<file path="config.mk">
export PLATFORM = asap7
export DESIGN_NAME = stream_loader
export DESIGN_NICKNAME = d
export VERILOG_FILES = /design/src/rtl/stream_loader.sv
export SDC_FILE = /design/constraint.sdc
export NUM_CORES = 1
export LEC_CHECK = 0
export BUFFER_PORTS_ARGS = -buffer_cell BUFx4_ASAP7_75t_R
export CORE_MARGIN = 2
export CORE_UTILIZATION = 52
export CORNER = TC
export DETAILED_ROUTE_END_ITERATION = 10
export MAX_ROUTING_LAYER = M5
export PLACE_DENSITY_LB_ADDON = 0.08
export RECOVER_POWER = 100
export SLEW_MARGIN = 10
export SYNTH_ARGS = -nofsm -noshare
export SYNTH_HDL_FRONTEND = slang
export SYNTH_SLANG_ARGS = --single-unit
</file>
<file path="constraint.sdc">
# times in ps, capacitances in fF
create_clock -name ap_clk -period 300 [get_ports ap_clk]
set_clock_uncertainty 20 [all_clocks]
set_input_delay 15 -clock ap_clk [delete_from_list [all_inputs] [get_ports ap_clk]]
set_output_delay 15 -clock ap_clk [all_outputs]
set_load 5 [all_outputs]
</file>
<file path="src/rtl/stream_loader.sv">
// stream_loader: loads one frame from a valid/ready stream into a BRAM write port,
// zero-pads short frames, drops overlong tails, then runs the kernel via ap_ctrl_hs.
//
// state | meaning
// FILL  | accept stream beats, write each at idx
// PAD   | write zeros until address DEPTH-1 is written
// DROP  | swallow overlong beats up to and including tlast
// KICK  | hold k_ap_start until k_ap_ready is sampled
// WAIT  | wait for k_ap_done
module stream_loader #(
    parameter int ADDR_BITS = 2
) (
    input  logic                 ap_clk,
    input  logic                 ap_rst,
    input  logic [31:0]          s_tdata,
    input  logic                 s_tvalid,
    input  logic                 s_tlast,
    output logic                 s_tready,
    output logic [ADDR_BITS-1:0] buf_address0,
    output logic                 buf_ce0,
    output logic                 buf_we0,
    output logic [31:0]          buf_d0,
    output logic                 k_ap_start,
    input  logic                 k_ap_ready,
    input  logic                 k_ap_done,
    input  logic                 err_clr,
    output logic                 busy,
    output logic                 frame_done,
    output logic [15:0]          frame_cnt,
    output logic                 err_short,
    output logic                 err_long
);
    localparam int DEPTH = 2 ** ADDR_BITS;
    localparam logic [ADDR_BITS:0] LAST_IDX = (ADDR_BITS + 1)'(DEPTH - 1);

    typedef enum logic [2:0] {
        ST_FILL,
        ST_PAD,
        ST_DROP,
        ST_KICK,
        ST_WAIT
    } state_t;

    state_t                 state_q, state_d;
    logic [ADDR_BITS:0]     idx_q, idx_d;
    logic                   tready_q, tready_d;
    logic                   wr_q, wr_d;
    logic [ADDR_BITS-1:0]   addr_q, addr_d;
    logic [31:0]            data_q, data_d;
    logic                   done_q, done_d;
    logic [15:0]            cnt_q, cnt_d;
    logic                   short_q, short_d;
    logic                   long_q, long_d;
    logic                   set_short, set_long, complete;
    logic                   accept, start;

    assign accept = s_tvalid && tready_q;
    // The last data/pad write is still on the port in the first KICK cycle;
    // start is held back until the port is idle so the two never overlap.
    assign start  = (state_q == ST_KICK) && !wr_q;

    always_comb begin
        state_d   = state_q;
        idx_d     = idx_q;
        wr_d      = 1'b0;
        addr_d    = addr_q;
        data_d    = data_q;
        set_short = 1'b0;
        set_long  = 1'b0;
        complete  = 1'b0;

        unique case (state_q)
            ST_FILL: begin
                if (accept) begin
                    wr_d   = 1'b1;
                    addr_d = idx_q[ADDR_BITS-1:0];
                    data_d = s_tdata;
                    idx_d  = idx_q + 1'b1;
                    if (idx_q == LAST_IDX) begin
                        if (s_tlast) begin
                            state_d = ST_KICK;
                        end else begin
                            state_d  = ST_DROP;
                            set_long = 1'b1;
                        end
                    end else if (s_tlast) begin
                        state_d   = ST_PAD;
                        set_short = 1'b1;
                    end
                end
            end
            ST_PAD: begin
                wr_d   = 1'b1;
                addr_d = idx_q[ADDR_BITS-1:0];
                data_d = 32'h0;
                idx_d  = idx_q + 1'b1;
                if (idx_q == LAST_IDX) begin
                    state_d = ST_KICK;
                end
            end
            ST_DROP: begin
                if (accept && s_tlast) begin
                    state_d = ST_KICK;
                end
            end
            ST_KICK: begin
                if (start && k_ap_ready) begin
                    if (k_ap_done) begin
                        state_d  = ST_FILL;
                        complete = 1'b1;
                    end else begin
                        state_d = ST_WAIT;
                    end
                end
            end
            ST_WAIT: begin
                if (k_ap_done) begin
                    state_d  = ST_FILL;
                    complete = 1'b1;
                end
            end
            default: state_d = ST_FILL;
        endcase

        if (complete) begin
            idx_d = '0;
        end
        tready_d = (state_d == ST_FILL) || (state_d == ST_DROP);
        done_d   = complete;
        cnt_d    = complete ? cnt_q + 16'd1 : cnt_q;
        // A flag being set in the same cycle as err_clr stays set.
        short_d  = set_short || (short_q && !err_clr);
        long_d   = set_long || (long_q && !err_clr);
    end

    always_ff @(posedge ap_clk) begin
        if (ap_rst) begin
            state_q  <= ST_FILL;
            idx_q    <= '0;
            tready_q <= 1'b0;
            wr_q     <= 1'b0;
            addr_q   <= '0;
            data_q   <= 32'h0;
            done_q   <= 1'b0;
            cnt_q    <= 16'h0;
            short_q  <= 1'b0;
            long_q   <= 1'b0;
        end else begin
            state_q  <= state_d;
            idx_q    <= idx_d;
            tready_q <= tready_d;
            wr_q     <= wr_d;
            addr_q   <= addr_d;
            data_q   <= data_d;
            done_q   <= done_d;
            cnt_q    <= cnt_d;
            short_q  <= short_d;
            long_q   <= long_d;
        end
    end

    assign s_tready     = tready_q;
    assign buf_address0 = addr_q;
    assign buf_ce0      = wr_q;
    assign buf_we0      = wr_q;
    assign buf_d0       = data_q;
    assign k_ap_start   = start;
    assign busy         = (state_q != ST_FILL);
    assign frame_done   = done_q;
    assign frame_cnt    = cnt_q;
    assign err_short    = short_q;
    assign err_long     = long_q;

endmodule

</file>
==> summary.txt, run 1 <==
Global route
  – Largest net degree at the start of global routing: 45
  – Number of global-route vias before repair: 3388
  – Global-route wire length before repair: 1610 µm
  – Global route total overflow: 0
  – Total GRT Usage: 0.0992

STA
  – RSZ-0062 raised after global routing: no
  – Slew HR: 0.698
  – Endpoints failing setup: 0
  – Final hold vios: 0
  – Final min period: 290 ps
  – Slew Viols, Final: 0
  – Max Fclk: 3.45 GHz
  – Setup TNS: 0 ps
  – Tightest Pin Transition: 96.6 ps
  – Crit share post-route: 0.966

Logic synthesis
  – Cells after Synth: 307
  – Most used DFF post-synth: DFFHQNx1
  – Syn avg cell area: 0.128 µm²
  – Async S/R FF share, synth: 0
  – Mapped Nets: 346
  – Warnings from Yosys: 1
  – Seq/Total Area, Yosys: 0.453
  – Yosys reg bits: 61
  – Cell area after synthesis: 39.3 µm²
  – Post-synth cell types: 31

Placed design
  – Post-Place Cells: 461
  – Buffers added on ports: 96
  – Placed cell area: 50.9 µm²
  – GP Congestion: 0.578
  – Dpl hpwl: 694 µm

Critical path
  – Setup CP Type: reg -> reg
  – Startpoint types: flop
  – Crit path arrival time: 316 ps
  – Worst path max stage delay: 66 ps
  – CP Cell Sequence: OR4x1 > OR5x1 > AO21x2 > OR3x1 > AOI21x1
  – Worst path bufs/invs: 0
  – Worst setup EP type: flop
  – Cell family with most CP delay: simple AND/OR/NAND/NOR gates
  – Worst path required time: 326 ps
  – Crit-path slowest cell: DFFHQNx1
  – Crit-path max FO: 6

Pwr
  – Pleak: 61.8 nW
  – Worst IR Drop VDD: 0.00322 V
  – PD cells: 9560 mW/mm²

Floorplanning
  – Rows: 31
  – Die area: 161 µm²
  – Core area: 72.3 µm²
  – Die height: 12.7 µm
  – Initial Util: 0.544
  – I/O pin count: 97
  – Chip Width: 12.7 µm

Detailed routing
  – Antenna-violating nets left: 0
  – M3 wire len: 498 µm
  – M4 WL: 101 µm
  – DRC viols: 0
  – Vias: 3474
  – Initial DRC Count: 110
  – Wl on M2: 365 µm
  – Total iterations of the first detailed-routing run: 4
  – Routed length per instance: 1.84 µm
  – Vias per std cell: 6.20
  – Post-Route WL: 1030 µm

Clock network
  – CTS tree: built
  – CTS H-Tree Depth: 3
  – # resized after CTS: 0
  – Clock Latency Late Sink: 62 ps
  – Root buffer cell: BUFx2
  – Clk sinks: 61
  – Clock slew at reported path FFs: 32 ps
  – Max clock buf depth: 2
  – Cts bufs inserted: 9

Worst hold path
  – Hold Path Class: in -> reg

Cells and area
  – # diodes: 0
  – Cell area after layout: 59.0 µm²
  – Final Non-Filler Cells: 560
  – Util after Layout: 0.816
  – Commonest non-fill, non-tap cell in the layout: BUFx2
  – Most frequent cells in the layout: BUFx2, BUFx4, INVx1
  – Share of cells above drive strength 1: 0.548
  – Fin nets: 532
  – Syn-to-layout area delta: 50.0%
  – Filler cells: 342

Job
  – Max-cap viol count: 0

Run status
  – Run status: finished, final reports clean
-- power by group --
part | switching [mW] | internal (mW) | leakage [nW]
clock | 0.0879 | 0.120 | 2.59
combinational | 0.0469 | 0.0555 | 45.8
sequential | 0.00326 | 0.250 | 13.5
-- flip-flops by register name, indices dropped and copies added (netlist names) --
signal        count
idx_q             3
buf_ce0           1
err_long          1
buf_address0      2
s_tready          1
frame_cnt        16
buf_d0           32
frame_done        1
state_q           3
err_short         1
-- synthesized netlist by cell type, types with 2 or more instances --
| cell | number | area share |
|---|---|---|
| AND2x2 | 39 | 0.087 |
| AND3x1 | 10 | 0.022 |
| AO211x2 | 2 | 0.012 |
| AO21x1 | 5 | 0.011 |
| AO21x2 | 2 | 0.0052 |
| AO31x2 | 3 | 0.018 |
| AO32x1 | 34 | 0.10 |
| AOI21x1 | 4 | 0.012 |
| BUFx2 | 17 | 0.032 |
| DFFHQNx1 | 61 | 0.45 |
| INVx1 | 65 | 0.072 |
| NAND2x1 | 6 | 0.013 |
| NOR2x1 | 10 | 0.022 |
| OA211x2 | 5 | 0.015 |
| OA21x2 | 2 | 0.0052 |
| OAI21x1 | 6 | 0.018 |
| OR2x2 | 4 | 0.0089 |
| OR3x1 | 10 | 0.022 |
| OR4x1 | 6 | 0.016 |
| OR5x1 | 2 | 0.0059 |
| XNOR2x2 | 4 | 0.016 |
-- what timing repair did --
action,CTS,global route
hold endpoints to repair,49,1
pin swaps,1,1
hold buffers,77,1
setup buffers,1,3
gates cloned,0,1
endpoints found under the setup margin,1,3
-- logic make-up after synthesis --
group / after synthesis / share of synthesized area
AND/OR/NAND/NOR: 93 / 0.216
buffers and inverters: 84 / 0.109
flip-flops: 61 / 0.453
XOR/XNOR: 5 / 0.0208
AO/OA/AOI/OAI: 64 / 0.201
-- area by class of cell --
cell class / count / area, µm² / share of cell area
timing repair buffer: 193 / 17.2 / 0.292
tap: 62 / 1.81 / 0.0307
inverter: 66 / 2.92 / 0.0494
multi-input combinational: 162 / 17.2 / 0.292
clock buffer: 16 / 2.01 / 0.0341
sequential: 61 / 17.8 / 0.302
-- tightest hold or removal path, delay by kind of cell --
family          cells  cell delay (ps)
compound gates      1               24
buf+inv             2               38
simple gates        2               28
-- per-layer routing --
layer | GRT usage | up-vias | share of wire
M3 | 0.152 | 214 | 0.48
M2 | 0.150 | 1800 | 0.35
M6 | - | 0 | 0
M4 | 0.0332 | 58 | 0.098
M5 | 0.0363 | 0 | 0.063
M7 | - | - | 0
M1 | - | 1402 | -
-- metrics by stage --
step | hold WS [ps] | total power [mW] | setup slack, ps
final | 5.81 | 0.564 | 10.1
after global routing | 2.75 | 0.577 | 3.70
after CTS | 0.703 | 0.562 | 0.0876
after detailed placement | 28.9 | 0.348 | 8.65
after global placement | 28.0 | 0.348 | 13.3
after floorplan | 7.08 | 0.316 | 13.0
-- final timing paths --
| kind | end | depth (start not counted) | slack (ps) | from |
|---|---|---|---|---|
| setup / recovery | frame_cnt[12]$_SDFFE_PP0P_ | 5 | 10 | frame_cnt[7]$_SDFFE_PP0P_ |
| hold reg to reg | frame_cnt[15]$_SDFFE_PP0P_ | 2 | 47 | frame_cnt[14]$_SDFFE_PP0P_ |
| setup reg to reg | frame_cnt[12]$_SDFFE_PP0P_ | 5 | 10 | frame_cnt[7]$_SDFFE_PP0P_ |
| hold / removal | err_long$_SDFF_PP0_ | 5 | 6 | s_tlast |
(Power assumes the default switching activity.)
==> run 2, diff against run 1 <==
- CORE_UTILIZATION: 52 -> 47
- clock period: 300 -> 260 ps (I/O delays scaled with it)
==> run 2 against run 1 <==
Net effect:
- the flow now finishes with violations (setup timing)
- maximum frequency rose by 5.0%
- non-clock buffer count rose by 26
- worst setup slack got worse by 26 ps
- critical endpoint is now frame_cnt[7]$_SDFFE_PP0P_
- largest cell class is now buffers
- largest power group unchanged
- highest routed layer unchanged
==> summary.txt, run 2 (same netlist as run 1, synthesis figures left out) <==
Run status
  – Run status: finished, violations left (was finished, final reports clean)
  – Failing checks: setup timing

Detailed routing
  – Wl on M2: 383 µm (was 365 µm)
  – Vias: 3540 (was 3474)
  – M4 WL: 97 µm (was 101 µm)
  – DRC viols: 0 (unchanged)
  – Antenna-violating nets left: 0 (unchanged)
  – Vias per std cell: 6.02 (was 6.20)
  – Total iterations of the first detailed-routing run: 4 (unchanged)
  – Routed length per instance: 1.74 µm (was 1.84 µm)
  – Initial DRC Count: 91 (was 110)
  – Post-Route WL: 1020 µm (was 1030 µm)
  – M3 wire len: 474 µm (was 498 µm)

Job
  – Max-cap viol count: 0 (unchanged)

Floorplanning
  – Rows: 33 (was 31)
  – Core area: 80.8 µm² (was 72.3 µm²)
  – I/O pin count: 97 (unchanged)
  – Chip Width: 13.1 µm (was 12.7 µm)
  – Initial Util: 0.486 (was 0.544)
  – Die height: 13.1 µm (was 12.7 µm)
  – Die area: 173 µm² (was 161 µm²)

Pwr
  – Overall power: 587 µW (was 564 µW)
  – PD cells: 9610 mW/mm² (was 9560 mW/mm²)
  – Pleak: 67.0 nW (was 61.8 nW)
  – Worst IR Drop VDD: 0.00317 V (was 0.00322 V)

Clock network
  – CTS tree: built (unchanged)
  – Clk sinks: 61 (unchanged)
  – Root buffer cell: BUFx2 (unchanged)
  – Clock Latency Late Sink: 60 ps (was 62 ps)
  – Cts bufs inserted: 9 (unchanged)
  – Clock slew at reported path FFs: 27 ps (was 32 ps)
  – Max clock buf depth: 2 (unchanged)
  – CTS H-Tree Depth: 3 (unchanged)

Critical path
  – Crit-path max FO: 6 (unchanged)
  – Startpoint types: flop (unchanged)
  – CP Cell Sequence: BUFx3 > INVx2 > OR3x4 > AOI211x1 > BUFx3 > AO31x2 > AND3x1 (was OR4x1 > OR5x1 > AO21x2 > OR3x1 > AOI21x1)
  – Worst path required time: 288 ps (was 326 ps)
  – Cell repeated most along the worst path: BUFx3
  – Worst setup EP type: flop (unchanged)
  – Cell family with most CP delay: simple AND/OR/NAND/NOR gates (unchanged)
  – Worst path max stage delay: 59 ps (was 66 ps)
  – Setup CP Type: reg -> reg (unchanged)
  – Crit-path slowest cell: DFFHQNx1 (unchanged)
  – Crit path arrival time: 303 ps (was 316 ps)
  – Worst path bufs/invs: 3 (was 0)

Placed design
  – Buffers added on ports: 96 (unchanged)
  – GP Congestion: 0.566 (was 0.578)
  – Pre-CTS WS: -12.8 ps (was 8.65 ps)
  – Post-Place Cells: 484 (was 461)
  – Placed cell area: 52.7 µm² (was 50.9 µm²)
  – Dpl hpwl: 704 µm (was 694 µm)

STA
  – WHS: 3.04 ps (was 5.81 ps)
  – Final hold vios: 0 (unchanged)
  – Crit share post-route: 1.06 (was 0.966)
  – Tightest Pin Transition: 80.0 ps (was 96.6 ps)
  – Slew HR: 0.750 (was 0.698)
  – Final WS setup: -15.9 ps (was 10.1 ps)
  – Endpoints failing setup: 25 (was 0)
  – Max Fclk: 3.62 GHz (was 3.45 GHz)
  – RSZ-0062 raised after global routing: yes (was no)
  – Slew Viols, Final: 0 (unchanged)
  – Setup TNS: -162 ps (was 0 ps)
  – Final min period: 276 ps (was 290 ps)

Cells and area
  – Cell area after layout: 61.1 µm² (was 59.0 µm²)
  – Syn-to-layout area delta: 55.5% (was 50.0%)
  – Commonest non-fill, non-tap cell in the layout: BUFx2 (unchanged)
  – Share of cells above drive strength 1: 0.580 (was 0.548)
  – # diodes: 0 (unchanged)
  – Multi-input gate area: 17.2 µm² (about the same)
  – Filler cells: 413 (was 342)
  – Util after Layout: 0.756 (was 0.816)
  – Number of flip-flops in the largest register: 32 (unchanged)
  – Most frequent cells in the layout: BUFx2, BUFx4, INVx1 (unchanged)
  – FF/Latch Area: 17.8 µm² (unchanged)
  – Fin nets: 558 (was 532)
  – Final Non-Filler Cells: 588 (was 560)

Global route
  – Global-route wire length before repair: 1630 µm (was 1610 µm)
  – Number of global-route vias before repair: 3422 (was 3388)
  – Global route total overflow: 0 (unchanged)
  – Total GRT Usage: 0.0923 (was 0.0992)
  – Largest net degree at the start of global routing: 33 (was 45)

Worst hold path
  – Hold Path Class: in -> reg (unchanged)
-- run 2: power breakdown --
part           switching (mW)  internal, mW  total, mW
Sequential            0.00332         0.289      0.292
Combinational          0.0553        0.0674      0.123
Clock                  0.0935        0.0784      0.172
Total                   0.152         0.435      0.587
-- run 2: cell type report --
| cell class | count | share of cell area |
|---|---|---|
| clock buffer | 14 | 0.0217 |
| inverter | 66 | 0.0484 |
| timing repair buffer | 219 | 0.325 |
| multi-input combinational | 162 | 0.282 |
| sequential | 61 | 0.291 |
| tap | 66 | 0.0315 |
-- run 2: path summary, 6_finish.rpt --
kind	startpoint	to	slack, ps	depth (start not counted)
max reg2reg	state_q[1]$_SDFF_PP0_	frame_cnt[7]$_SDFFE_PP0P_	-16	7
min	k_ap_ready	state_q[1]$_SDFF_PP0_	3	4
min reg2reg	frame_cnt[14]$_SDFFE_PP0P_	frame_cnt[15]$_SDFFE_PP0P_	42	2
max	state_q[1]$_SDFF_PP0_	frame_cnt[7]$_SDFFE_PP0P_	-16	7
-- run 2: layer usage --
layer  GRT usage  vias up  part of all wire
M7             -        -                 0
M6             -        0                 0
M5        0.0364        0             0.066
M4        0.0286       63             0.095
M3         0.135      218              0.46
M2         0.148     1806              0.37
M1             -     1453                 -
-- run 2: repair_timing --
| action | CTS | global route |
|---|---|---|
| hold buffers | 75 | 0 |
| resized for setup | 5 | 15 |
| setup endpoints to repair | 13 | 47 |
| endpoints found under the hold margin | 46 | 0 |
| setup buffers | 7 | 5 |
| pin swaps | 13 | 7 |
| gates cloned | 1 | 2 |
-- run 2: worst register-to-register path: cells and delay by family (launching register included) --
family          cells  stage delay [ps]
compound gates      2               48
simple gates        2               75
flops               1               59
buf+inv             3               63
==> run 3, diff against run 2 <==
- CORE_UTILIZATION: 47 -> 45
==> run 3 against run 2 <==
Net effect:
- the run ends with hold timing, setup timing unresolved
- global-route usage about the same
- critical path depth did not move
- register-to-register slack better by 9 ps
- clock-buffer cell count fell by 1
- sequential share of layout area is 0.19 points lower
- utilization shrank 3.5 points
- total power is 2.1% higher
- wire length up 0.68%
- die area grew 3.1%
- combinational power about the same
- design area increased by 0.67%
- critical path type unchanged
- largest cell class unchanged
- largest power group unchanged
- highest routed layer unchanged
==> summary.txt, run 3 (same netlist as run 1, synthesis figures left out) <==
Run status
  – Run status: finished, violations left (unchanged)
  – Failing checks: hold timing, setup timing (was setup timing)

Critical path
  – Worst path bufs/invs: 3 (unchanged)
  – Startpoint types: flop (unchanged)
  – Cell family with most CP delay: buffers and inverters (was simple AND/OR/NAND/NOR gates)
  – Crit-path slowest cell: DFFHQNx1 (unchanged)
  – Setup CP Type: reg -> reg (unchanged)
  – Crit path arrival time: 296 ps (was 303 ps)
  – Crit-path max FO: 11 (was 6)
  – Worst path required time: 289 ps (was 288 ps)
  – Worst setup EP type: flop (unchanged)
  – CP Cell Sequence: BUFx3 > BUFx6f > NAND2x2 > OR2x2 > BUFx6f > AO32x1 > AND2x2 (was BUFx3 > INVx2 > OR3x4 > AOI211x1 > BUFx3 > AO31x2 > AND3x1)
  – Worst path max stage delay: 68 ps (was 59 ps)
  – Cell repeated most along the worst path: BUFx6f (was BUFx3)
  – R2R Setup Slk: -7 ps (was -16 ps)

Pwr
  – Internal Power: 448 µW (was 435 µW)
  – Switching power: 152 µW (about the same)
  – Sw Share: 0.253 (was 0.259)
  – Gate power share: 0.208 (was 0.209)
  – PD cells: 9750 mW/mm² (was 9610 mW/mm²)
  – Clk pwr share: 0.304 (was 0.293)
  – Pleak: 67.3 nW (was 67.0 nW)
  – Worst IR Drop VDD: 0.00342 V (was 0.00317 V)
  – Seq pwr share: 0.488 (was 0.498)

Global route
  – Largest net degree at the start of global routing: 34 (was 33)
  – Global-route wire length before repair: 1660 µm (was 1630 µm)
  – Global route total overflow: 0 (unchanged)
  – Total GRT Usage: 0.0923 (about the same)
  – Number of global-route vias before repair: 3520 (was 3422)

Placed design
  – Buffers added on ports: 96 (unchanged)
  – Dpl hpwl: 714 µm (was 704 µm)
  – GP Congestion: 0.582 (was 0.566)

Clock network
  – CTS H-Tree Depth: 3 (unchanged)
  – Max clock buf depth: 2 (unchanged)
  – Root buffer cell: BUFx2 (unchanged)
  – Clk sinks: 61 (unchanged)
  – Clock slew at reported path FFs: 30 ps (was 27 ps)
  – Cts bufs inserted: 9 (unchanged)
  – CTS tree: built (unchanged)
  – Clock Latency Late Sink: 60 ps (about the same)

Cells and area
  – FF/Latch Area: 17.8 µm² (unchanged)
  – Fin nets: 560 (was 558)
  – Multi-input gate area: 17.4 µm² (was 17.2 µm²)
  – Util after Layout: 0.721 (was 0.756)
  – Commonest non-fill, non-tap cell in the layout: BUFx2 (unchanged)
  – Most frequent cells in the layout: BUFx2, BUFx4, INVx1 (unchanged)
  – # diodes: 0 (unchanged)
  – Number of flip-flops in the largest register: 32 (unchanged)
  – Share of cells above drive strength 1: 0.581 (was 0.580)
  – Syn-to-layout area delta: 56.5% (was 55.5%)
  – Filler cells: 476 (was 413)

STA
  – Slew Viols, Final: 0 (unchanged)
  – Endpoints failing setup: 44 (was 25)
  – Setup TNS: -169 ps (was -162 ps)
  – Final WS setup: -7.38 ps (was -15.9 ps)
  – RSZ-0062 raised after global routing: yes (unchanged)
  – Final min period: 267 ps (was 276 ps)
  – Slew HR: 0.819 (was 0.750)
  – Crit share post-route: 1.03 (was 1.06)
  – WHS: -43.6 ps (was 3.04 ps)
  – Max Fclk: 3.74 GHz (was 3.62 GHz)
  – Tightest Pin Transition: 58.0 ps (was 80.0 ps)
  – Final hold vios: 6 (was 0)

Detailed routing
  – Routed length per instance: 1.74 µm (about the same)
  – Initial DRC Count: 80 (was 91)
  – Total iterations of the first detailed-routing run: 4 (unchanged)
  – Vias: 3494 (was 3540)
  – Post-Route WL: 1030 µm (was 1020 µm)
  – Antenna-violating nets left: 0 (unchanged)
  – DRC viols: 0 (unchanged)
  – Vias per std cell: 5.91 (was 6.02)

Floorplanning
  – Die height: 13.3 µm (was 13.1 µm)
  – Chip Width: 13.3 µm (was 13.1 µm)
  – Initial Util: 0.461 (was 0.486)
  – Die area: 178 µm² (was 173 µm²)
  – I/O pin count: 97 (unchanged)
  – Core area: 85.3 µm² (was 80.8 µm²)
  – Rows: 34 (was 33)

Job
  – Max-cap viol count: 0 (unchanged)

Worst hold path
  – Hold Path Class: in -> reg (unchanged)
-- run 3: through the flow --
stage          hold WS, ps  worst slack, ps  std cells  power, mW  cell area [µm²]
4_1_cts              -46.5            -5.21        590      0.599             61.4
5_1_grt              -48.8            -13.2        591      0.616             61.5
6_report             -43.6            -7.38        591      0.599             61.5
3_3_place_gp          25.3            -9.32        487      0.404             53.0
3_5_place_dp          25.0            -11.6        487      0.404             53.0
2_1_floorplan         5.08            -27.0        307      0.365             39.3
-- run 3: power by group through the flow --
stage | Combinational (mW) | Sequential, mW | Clock (mW)
after global routing | 0.130 | 0.293 | 0.193
final | 0.125 | 0.292 | 0.182
after CTS | 0.122 | 0.293 | 0.185
after global placement | 0.0994 | 0.305 | 0
after detailed placement | 0.0998 | 0.305 | 0
after floorplan | 0.0603 | 0.305 | 0
-- run 3: final cells by class --
| type | instances | area share |
|---|---|---|
| timing repair buffer | 221 | 0.325 |
| sequential | 61 | 0.289 |
| multi-input combinational | 162 | 0.283 |
| inverter | 66 | 0.0479 |
| tap | 68 | 0.0322 |
| clock buffer | 13 | 0.0225 |
-- run 3: what timing repair did --
action,CTS,global route
endpoints found under the setup margin,13,49
setup buffers,7,0
resized for setup,10,13
pin swaps,15,5
gates cloned,0,1
hold buffers,83,1
hold endpoints to repair,48,7
-- run 3: path summary, 6_finish.rpt --
check / start / endpoint / cells past startpoint
max: state_q[2]$_SDFF_PP0_ / buf_d0[4]$_SDFFE_PP0P_ / 7
min: ap_rst / frame_cnt[11]$_SDFFE_PP0P_ / 2
max reg2reg: state_q[2]$_SDFF_PP0_ / buf_d0[4]$_SDFFE_PP0P_ / 7
min reg2reg: frame_cnt[14]$_SDFFE_PP0P_ / frame_cnt[15]$_SDFFE_PP0P_ / 2
-- run 3: metal layers --
layer	wire, µm	GRT usage	up-vias	share of wire
M1	-	-	1455	-
M2	373	0.142	1806	0.36
M3	498	0.139	168	0.48
M4	80	0.0262	65	0.078
M5	77	0.0395	0	0.075
M6	0	-	0	0
M7	0	-	-	0
